### src/rtl/or_mon_pkg.sv
// Shared types for the OR-gate event monitor: debounce FSM states and
// the width helper for the debounce counter.
package or_mon_pkg;

    typedef enum logic [1:0] {
        IDLE_LOW  = 2'd0,
        CHK_HIGH  = 2'd1,
        IDLE_HIGH = 2'd2,
        CHK_LOW   = 2'd3
    } dbnc_state_t;

    // Enough bits to hold the value DEBOUNCE_CYCLES itself.
    function automatic int dcnt_width(input int debounce_cycles);
        return $clog2(debounce_cycles + 1);
    endfunction

endpackage

### src/rtl/bit_synchronizer.sv
// Multi-flop synchronizer bringing a single asynchronous bit into the clk domain.
module bit_synchronizer #(
    parameter int STAGES = 2
) (
    input  logic clk,
    input  logic rst_n,
    input  logic d,
    output logic q
);

    logic [STAGES-1:0] sync_q;

    always_ff @(posedge clk or negedge rst_n) begin
        if (!rst_n) begin
            sync_q <= '0;
        end else begin
            sync_q <= {sync_q[STAGES-2:0], d};
        end
    end

    assign q = sync_q[STAGES-1];

endmodule

### src/rtl/or_event_monitor.sv
// Synchronizes and debounces the OR gate output, counts qualified rising edges
// and offers each event through a one-deep valid/ready holding register.
module or_event_monitor
    import or_mon_pkg::*;
#(
    parameter int SYNC_STAGES     = 2,
    parameter int DEBOUNCE_CYCLES = 4,
    parameter int CNT_W           = 8
) (
    input  logic             clk,
    input  logic             rst_n,
    input  logic             z_in,
    input  logic             clear,
    output logic             level_out,
    output logic             rise_pulse,
    output logic [CNT_W-1:0] evt_count,
    output logic             count_sat,
    output logic             evt_valid,
    output logic [CNT_W-1:0] evt_data,
    input  logic             evt_ready,
    output logic             overflow
);

    localparam int                DCNT_W   = dcnt_width(DEBOUNCE_CYCLES);
    localparam logic [DCNT_W-1:0] DCNT_MAX = DCNT_W'(DEBOUNCE_CYCLES);
    localparam logic [DCNT_W-1:0] DCNT_ONE = DCNT_W'(1);
    localparam logic [CNT_W-1:0]  CNT_MAX  = '1;

    // Handshake: an event transfers on any edge where evt_valid && evt_ready;
    // evt_data is held stable while evt_valid is high and evt_ready is low.

    dbnc_state_t       state;
    logic [DCNT_W-1:0] dcnt;
    logic              z_s;
    logic              accept_rise;
    logic [CNT_W-1:0]  next_count;

    bit_synchronizer #(
        .STAGES(SYNC_STAGES)
    ) u_sync (
        .clk  (clk),
        .rst_n(rst_n),
        .d    (z_in),
        .q    (z_s)
    );

    always_comb begin
        accept_rise = 1'b0;
        if (z_s) begin
            if ((DEBOUNCE_CYCLES == 1) && (state == IDLE_LOW)) begin
                accept_rise = 1'b1;
            end
            if ((state == CHK_HIGH) && (dcnt == DCNT_MAX)) begin
                accept_rise = 1'b1;
            end
        end
    end

    // Clear forces the offered value to zero even when a rise lands on the same edge.
    always_comb begin
        next_count = evt_count;
        if (clear) begin
            next_count = '0;
        end else if (evt_count != CNT_MAX) begin
            next_count = evt_count + 1'b1;
        end
    end

    always_ff @(posedge clk or negedge rst_n) begin
        if (!rst_n) begin
            state      <= IDLE_LOW;
            dcnt       <= '0;
            level_out  <= 1'b0;
            rise_pulse <= 1'b0;
        end else begin
            rise_pulse <= accept_rise;
            case (state)
                IDLE_LOW: begin
                    if (z_s) begin
                        if (DEBOUNCE_CYCLES == 1) begin
                            state     <= IDLE_HIGH;
                            dcnt      <= '0;
                            level_out <= 1'b1;
                        end else begin
                            state <= CHK_HIGH;
                            dcnt  <= DCNT_ONE;
                        end
                    end
                end
                CHK_HIGH: begin
                    if (!z_s) begin
                        state <= IDLE_LOW;
                        dcnt  <= '0;
                    end else if (dcnt == DCNT_MAX) begin
                        state     <= IDLE_HIGH;
                        dcnt      <= '0;
                        level_out <= 1'b1;
                    end else begin
                        dcnt <= dcnt + 1'b1;
                    end
                end
                IDLE_HIGH: begin
                    if (!z_s) begin
                        if (DEBOUNCE_CYCLES == 1) begin
                            state     <= IDLE_LOW;
                            dcnt      <= '0;
                            level_out <= 1'b0;
                        end else begin
                            state <= CHK_LOW;
                            dcnt  <= DCNT_ONE;
                        end
                    end
                end
                CHK_LOW: begin
                    if (z_s) begin
                        state <= IDLE_HIGH;
                        dcnt  <= '0;
                    end else if (dcnt == DCNT_MAX) begin
                        state     <= IDLE_LOW;
                        dcnt      <= '0;
                        level_out <= 1'b0;
                    end else begin
                        dcnt <= dcnt + 1'b1;
                    end
                end
                default: begin
                    state     <= IDLE_LOW;
                    dcnt      <= '0;
                    level_out <= 1'b0;
                end
            endcase
        end
    end

    always_ff @(posedge clk or negedge rst_n) begin
        if (!rst_n) begin
            evt_count <= '0;
            count_sat <= 1'b0;
        end else if (clear) begin
            evt_count <= '0;
            count_sat <= 1'b0;
        end else if (accept_rise) begin
            if (evt_count == CNT_MAX) begin
                count_sat <= 1'b1;
            end else begin
                evt_count <= next_count;
            end
        end
    end

    // A rise arriving while the held event is unread is dropped and flagged.
    always_ff @(posedge clk or negedge rst_n) begin
        if (!rst_n) begin
            evt_valid <= 1'b0;
            evt_data  <= '0;
            overflow  <= 1'b0;
        end else begin
            if (accept_rise) begin
                if (!evt_valid || evt_ready) begin
                    evt_valid <= 1'b1;
                    evt_data  <= next_count;
                end else if (!clear) begin
                    overflow <= 1'b1;
                end
            end else if (evt_valid && evt_ready) begin
                evt_valid <= 1'b0;
            end
            if (clear) begin
                overflow <= 1'b0;
            end
        end
    end

endmodule

### config.mk
export PLATFORM = asap7
export DESIGN_NAME = or_event_monitor
export DESIGN_NICKNAME = d
export VERILOG_FILES = /design/src/rtl/or_mon_pkg.sv /design/src/rtl/bit_synchronizer.sv /design/src/rtl/or_event_monitor.sv
export SDC_FILE = /design/constraint.sdc
export NUM_CORES = 1
export LEC_CHECK = 0
export ABC_AREA = 1
export ABC_CLOCK_PERIOD_IN_PS = 445
export BUFFER_PORTS_ARGS = -buffer_cell BUFx2_ASAP7_75t_R
export CAP_MARGIN = 20
export CORE_ASPECT_RATIO = 1.1
export CORE_MARGIN = 1
export CORE_UTILIZATION = 42
export CORNER = BC
export DETAILED_ROUTE_END_ITERATION = 10
export SYNTH_ARGS = -nofsm -noshare
export SYNTH_HDL_FRONTEND = slang
export SYNTH_HIERARCHICAL = 1
export SYNTH_MINIMUM_KEEP_SIZE = 0
export SYNTH_SLANG_ARGS = --single-unit
export TNS_END_PERCENT = 1
### constraint.sdc
# times in ps, capacitances in fF
create_clock -name clk -period 445 [get_ports clk]
set_input_delay 22.25 -clock clk [delete_from_list [all_inputs] [get_ports clk]]
set_output_delay 22.25 -clock clk [all_outputs]
set_load 3 [all_outputs]
==> results.sh, run 1 <==
export IMPL_outcome="completed"
export IMPL_total_power_uw=309.7
export IMPL_min_from="z_in"
export IMPL_finalSetupViolCount=0
export IMPL_whs_path_depth=3
export IMPL_required_ps=470
export IMPL_seq_area_frac_synth_pct=45.47
export IMPL_numCtsBuffers=3
export IMPL_ys_ff_latch=28
export IMPL_tns_ps=0
export IMPL_yosys_area_share_xor_xnor_pct=4.122
export IMPL_gr_total_overflow=0
export IMPL_synth_fa_ha_area_share_pct=0
export IMPL_synth_common_cells="28 x DFFASRHQNx1, 23 x INVx1, 16 x NOR2x1, 11 x AO21x1, 11 x NAND2x1"
export IMPL_hp_class="input port to flop"
export IMPL_yosysMostFrequentCell="DFFASRHQNx1"
export IMPL_clockBufferDepth=2
export IMPL_viasPerCell=5.378
export IMPL_drt_antenna_violating_nets=0
export IMPL_syn_area_um2=23.34
export IMPL_p_leak_uw=0.01301
export IMPL_async_flop_share_pct=100.0
export IMPL_antenna_cells=0
export IMPL_relSlewSlack_pct=68.78
export IMPL_ys_types=25
export IMPL_rrSetupSlack_ps=245
export IMPL_start_util_pct=43.65
export IMPL_yosys_top_cells_area="DFFASRHQNx1 45%, NAND3x1 6.2%, NOR2x1 6.0%"
export IMPL_crit_fanout=16
export IMPL_r2r_start="dcnt[2]$_DFFE_PN0P_"
export IMPL_drtIter0Drc=9
export IMPL_synth_compound_area_share_pct=15.12
export IMPL_synth_comb_area_leader="simple AND/OR/NAND/NOR gates"
export IMPL_fmax_ghz=4.997
export IMPL_cts_resized_gates=0
export IMPL_cts_tree="done"
export IMPL_io_pins=26
export IMPL_cts_sinks=28
export IMPL_design_die_area_um2=89.43
export IMPL_route_detailed_drc=0
export IMPL_core_area_um2=53.48
export IMPL_ys_flop_type="DFFASRHQNx1"
export IMPL_synth_simple_gate_area_share_pct=27.48
export IMPL_worstSetupEndpointType="flop"
export IMPL_r2r_end="evt_data[1]$_DFFE_PN0P_"
export IMPL_first_pass_iters=2
export IMPL_rsz0062_at_grt="no"
export IMPL_powerDensity_mw_per_mm2=10980
export IMPL_tightest_slew_ps=99.92
export IMPL_die_y_um=9.819
export IMPL_ys_warnings_count=33
export IMPL_final_hold_violation_count=0
export IMPL_wl_um=377
export IMPL_synth_largest_area_cell="DFFASRHQNx1"
export IMPL_gp_congestion=0.5033
export IMPL_hpwl_um=296.5
export IMPL_drive_above_1_share_pct=29.38
export IMPL_cp_arrival_ps=225
export IMPL_wl_per_cell_um=1.412
export IMPL_fin_nets=217
export IMPL_ir_drop_uv=1956
export IMPL_areaGrowthSynthToFinish_pct=20.86
export IMPL_die_w_um=9.108
export IMPL_finalCritPeriodShare_pct=44.97
export IMPL_r2r_cells=7
export IMPL_max_cap_violations=0
export IMPL_syn_avg_cell_area_um2=0.1506
export IMPL_grt_max_degree=29
export IMPL_first_global_vias=1347
export IMPL_clock_root_buffer="BUFx2"
export IMPL_rows=28
export IMPL_worstSetupPathType="flop to flop"
export IMPL_clk_latency_ps=39
export IMPL_grt_pass1_wl_um=615
export IMPL_port_buffers=25
export IMPL_netlist_area_leader_share_pct=45.47
export IMPL_hold_end="u_sync/sync_q[0]$_DFF_PN0_"
export IMPL_clock_skew_ps=4.639
export IMPL_start_kind="flop"
export IMPL_htree_levels=1
export IMPL_ctsHoldBuffers=3
export IMPL_min_period_ps=200.1
export IMPL_clk_pin_slew_ps=36
export IMPL_num_fill_cells=306
export IMPL_cts_setup_buffers=0
export IMPL_netlist_instances=155
export IMPL_track_usage_pct=5.438
export IMPL_slew_violations=0
export IMPL_vias=1436
placed cells by master (no fill, tap or decap), types with 2 or more instances in the layout:
master       instances
AND2x2               4
OAI21x1             10
XOR2x2               5
NOR2x1              16
BUFx2               31
NOR2x2               7
INVx3                3
TIEHIx1             28
NAND3x1              9
AOI21x1             10
INVx1               23
NAND2x1             11
AO21x1              11
INVx2                3
OR2x2                2
DFFASRHQNx1         28
NAND3x2              2
state kept, by name, indices dropped and copies added (netlist names):
name,cells
count_sat,1
evt_valid,1
rise_pulse,1
evt_data,8
u_sync/sync_q,2
dcnt,3
overflow,1
level_out,1
state,2
evt_count,8
power breakdown:
| part | internal [uW] | switching (uW) | total (uW) |
|---|---|---|---|
| combinational | 54.5 | 77.6 | 132 |
| clock | 19.5 | 28.7 | 48.1 |
| sequential | 107 | 22.3 | 129 |
| total | 181 | 129 | 310 |
layout make-up:
type,instances,area [um^2],area share (%)
inverter,29,1.400,4.961
tie,28,1.225,4.341
sequential,28,10.61,37.62
clock buffer,4,0.3937,1.395
multi-input combinational,94,10.91,38.66
timing repair buffer,28,2.041,7.235
tap,56,1.633,5.788
per-stage QoR:
| step | cell area (um^2) | cells | hold slack [ps] | util [%] | setup WS [ps] |
|---|---|---|---|---|---|
| detailed placement | 27.60 | 260 | 23.45 | 51.61 | 252.4 |
| floorplan | 24.48 | 181 | 5.347 | - | 266.1 |
| global placement | 27.60 | 260 | 23.37 | 51.61 | 256.8 |
| CTS | 28.21 | 267 | 1.935 | 52.75 | 247.1 |
| finish | 28.21 | 267 | 2.015 | 52.75 | 244.9 |
| global route | 28.21 | 267 | 0.9487 | 52.75 | 235.6 |
layer usage:
metal | wire length, um | up-vias | global-route usage (%)
M1 | - | 561 | -
M2 | 156 | 804 | 13.17
M3 | 179 | 55 | 9.958
M4 | 26 | 16 | 1.860
M5 | 15 | 0 | 1.831
M6 | 0 | 0 | 0
M7 | 0 | - | 0
cells by family after synthesis:
| family | count (synthesis) |
|---|---|
| compound gates | 33 |
| xor+xnor | 6 |
| buf+inv | 31 |
| flops | 28 |
| other cells | 2 |
| simple gates | 55 |
critical path, stage by stage (launching register included):
cell and delay [ps]:
DFFASRHQNx1 56, INVx3 14, NAND3x2 11, NOR2x2 18
NAND2x2 14, NOR2x2 35, NOR2x1 18, AOI21x1 12
how the worst max path moves through the flow:
stage                               startpoint                        to  slack (ps)  cells after the start
final                      dcnt[2]$_DFFE_PN0P_   evt_data[1]$_DFFE_PN0P_         245                      7
after global routing       dcnt[2]$_DFFE_PN0P_   evt_data[1]$_DFFE_PN0P_         236                      7
after CTS                  dcnt[2]$_DFFE_PN0P_   evt_data[1]$_DFFE_PN0P_         247                      7
after detailed placement   dcnt[1]$_DFFE_PN0P_   evt_data[1]$_DFFE_PN0P_         252                      6
after global placement    state[0]$_DFFE_PN0P_  evt_count[5]$_DFFE_PN0P_         257                      6
after floorplan            dcnt[1]$_DFFE_PN0P_   evt_data[5]$_DFFE_PN0P_         266                      6
(Power assumes the default switching activity.)
==> inputs of run 2 (changes only) <==
Settings changed: ABC_CLOCK_PERIOD_IN_PS 445 to 160, PLACE_DENSITY set to 0.65.
Clock period 445 ps to 160 ps, I/O delays scaled along.
==> results.sh, run 2 (synthesis gave the netlist of run 1 again) <==
export IMPL_drive_above_1_share_pct=42.21
export IMPL_cts_sinks=28
export IMPL_numCtsBuffers=3
export IMPL_gr_total_overflow=0
export IMPL_slew_violations=0
export IMPL_wl_per_cell_um=1.297
export IMPL_die_w_um=9.108
export IMPL_outcome="finished, violations left"
export IMPL_start_kind="flop"
export IMPL_rsz0062_at_grt="yes"
export IMPL_clockBufferDepth=2
export IMPL_clk_latency_ps=39
export IMPL_fin_nets=250
export IMPL_violations="setup timing"
export IMPL_grt_pass1_wl_um=645
export IMPL_max_cap_violations=0
export IMPL_first_global_vias=1449
export IMPL_rows=28
export IMPL_finalSetupViolCount=10
export IMPL_final_cell_mix="36 x BUFx2, 28 x DFFASRHQNx1, 28 x TIEHIx1"
export IMPL_crit_fanout=8
export IMPL_vias=1579
export IMPL_route_detailed_drc=0
export IMPL_dp_cells=280
export IMPL_first_pass_iters=3
export IMPL_min_period_ps=162.8
export IMPL_utilization_pct=59.24
export IMPL_wl_m4_um=25
export IMPL_antenna_cells=0
export IMPL_clock_root_buffer="BUFx2"
export IMPL_core_area_um2=53.48
export IMPL_hp_class="input port to async pin"
export IMPL_drt_antenna_violating_nets=0
export IMPL_worstSetupEndpointType="flop"
export IMPL_cp_arrival_ps=188
export IMPL_port_buffers=25
export IMPL_wl_um=389
export IMPL_areaGrowthSynthToFinish_pct=35.73
export IMPL_viasPerCell=5.263
export IMPL_crit_chain="INVx3 > NAND3x2 > NOR2x2 > NAND2x2 > NOR2x2 > BUFx6f > NOR2x1 > AOI21x1"
export IMPL_track_usage_pct=5.709
export IMPL_clock_skew_ps=4.398
export IMPL_cpMostUsedCell="NOR2x2"
export IMPL_clk_pin_slew_ps=35
export IMPL_hold_ws_ps=2.128
export IMPL_fmax_ghz=6.143
export IMPL_ir_drop_uv=5028
export IMPL_p_leak_uw=0.01744
export IMPL_grt_max_degree=29
export IMPL_design_die_area_um2=89.43
export IMPL_finalCritPeriodShare_pct=101.7
export IMPL_io_pins=26
export IMPL_htree_levels=1
export IMPL_hpwl_um=302.3
export IMPL_worstSetupPathType="flop to flop"
export IMPL_total_power_uw=934.4
export IMPL_layout_setup_ws_ps=-2.779
export IMPL_required_ps=185
export IMPL_final_hold_violation_count=0
export IMPL_num_fill_cells=327
export IMPL_critPathSlowestCell="DFFASRHQNx1"
export IMPL_cts_tree="done"
export IMPL_wl_m3_um=190
export IMPL_die_y_um=9.819
export IMPL_powerDensity_mw_per_mm2=29490
export IMPL_gp_congestion=0.5336
export IMPL_start_util_pct=43.65
export IMPL_cp_slowest_stage_delay_ps=54
export IMPL_final_common_cell="BUFx2"
export IMPL_final_cell_count_no_fill=300
export IMPL_tightest_slew_ps=90.46
export IMPL_drtIter0Drc=10
export IMPL_wl_m2_um=157
export IMPL_relSlewSlack_pct=71.73
export IMPL_reg_largest_list="evt_count (8), evt_data (8), dcnt (3)"
[run 2: changes by cell type in the layout (fill, tap and decap cells not counted)]
cell and change:
BUFx6f +7, AND3x2 +1, BUFx3 +20, NAND2x1 -2
AND3x1 -1, AO21x2 +4, AO21x1 -4, BUFx2 +5
NAND2x2 +2, INVx1 -1, INVx3 +1, BUFx4f +1
[run 2: worst paths after layout]
check                                                start                    endpoint  slack [ps]  cells past startpoint
worst max-delay path                   dcnt[2]$_DFFE_PN0P_     evt_data[4]$_DFFE_PN0P_          -3                      8
worst min register to register  u_sync/sync_q[0]$_DFF_PN0_  u_sync/sync_q[1]$_DFF_PN0_          36                      1
min in group clk                                     clear     evt_data[4]$_DFFE_PN0P_           5                      4
max in group asynchronous                            rst_n     evt_data[7]$_DFFE_PN0P_         138                      3
worst min-delay path                                 rst_n    evt_count[1]$_DFFE_PN0P_           2                      3
worst max register to register         dcnt[2]$_DFFE_PN0P_     evt_data[4]$_DFFE_PN0P_          -3                      8
[run 2: critical path: cells and delay by family (launching register included)]
kind	cells	cell delay (ps)
compound gates	1	10
buf+inv	2	31
simple gates	5	53
flops	1	54
[run 2: metal layers]
layer / vias to the layer above / share of wire [%] / global-route usage (%)
M2: 876 / 40 / 13.45
M7: - / 0 / 0
M1: 627 / - / -
M4: 20 / 6.4 / 1.526
M3: 56 / 49 / 10.90
M6: 0 / 0 / 0
M5: 0 / 3.9 / 2.160
[run 2: per-stage QoR]
step                      area (um^2)  setup slack (ps)  TNS [ps]
after floorplan                 24.48            -15.20    -224.7
after global placement          29.58             2.060         0
after detailed placement        29.58             2.329         0
after CTS                       31.03            -2.550    -14.29
after global routing            31.68            -10.31    -121.0
final                           31.68            -2.779    -12.89
[run 2: timing repair]
item,4_1_cts,5_1_grt
pin swaps,2,4
endpoints found under the setup margin,16,17
hold buffers,9,0
hold endpoints to repair,42,0
setup buffers,3,4
gates resized for setup,5,9
[run 2: cell type report]
type | count | area, um^2 | area share [%]
multi-input cells | 94 | 11.10 | 35.02
flip-flops and latches | 28 | 10.61 | 33.50
repair buffers | 61 | 5.293 | 16.71
well taps | 56 | 1.633 | 5.154
inverters | 29 | 1.429 | 4.510
tie cells | 28 | 1.225 | 3.866
clock buffers | 4 | 0.3937 | 1.243
[run 2: where the power goes]
part | leakage, uW | internal, uW | total (uW) | switching [uW]
clock network | 0.000283 | 54.0 | 133 | 79.0
logic | 0.0141 | 205 | 451 | 246
registers | 0.00302 | 298 | 351 | 52.5
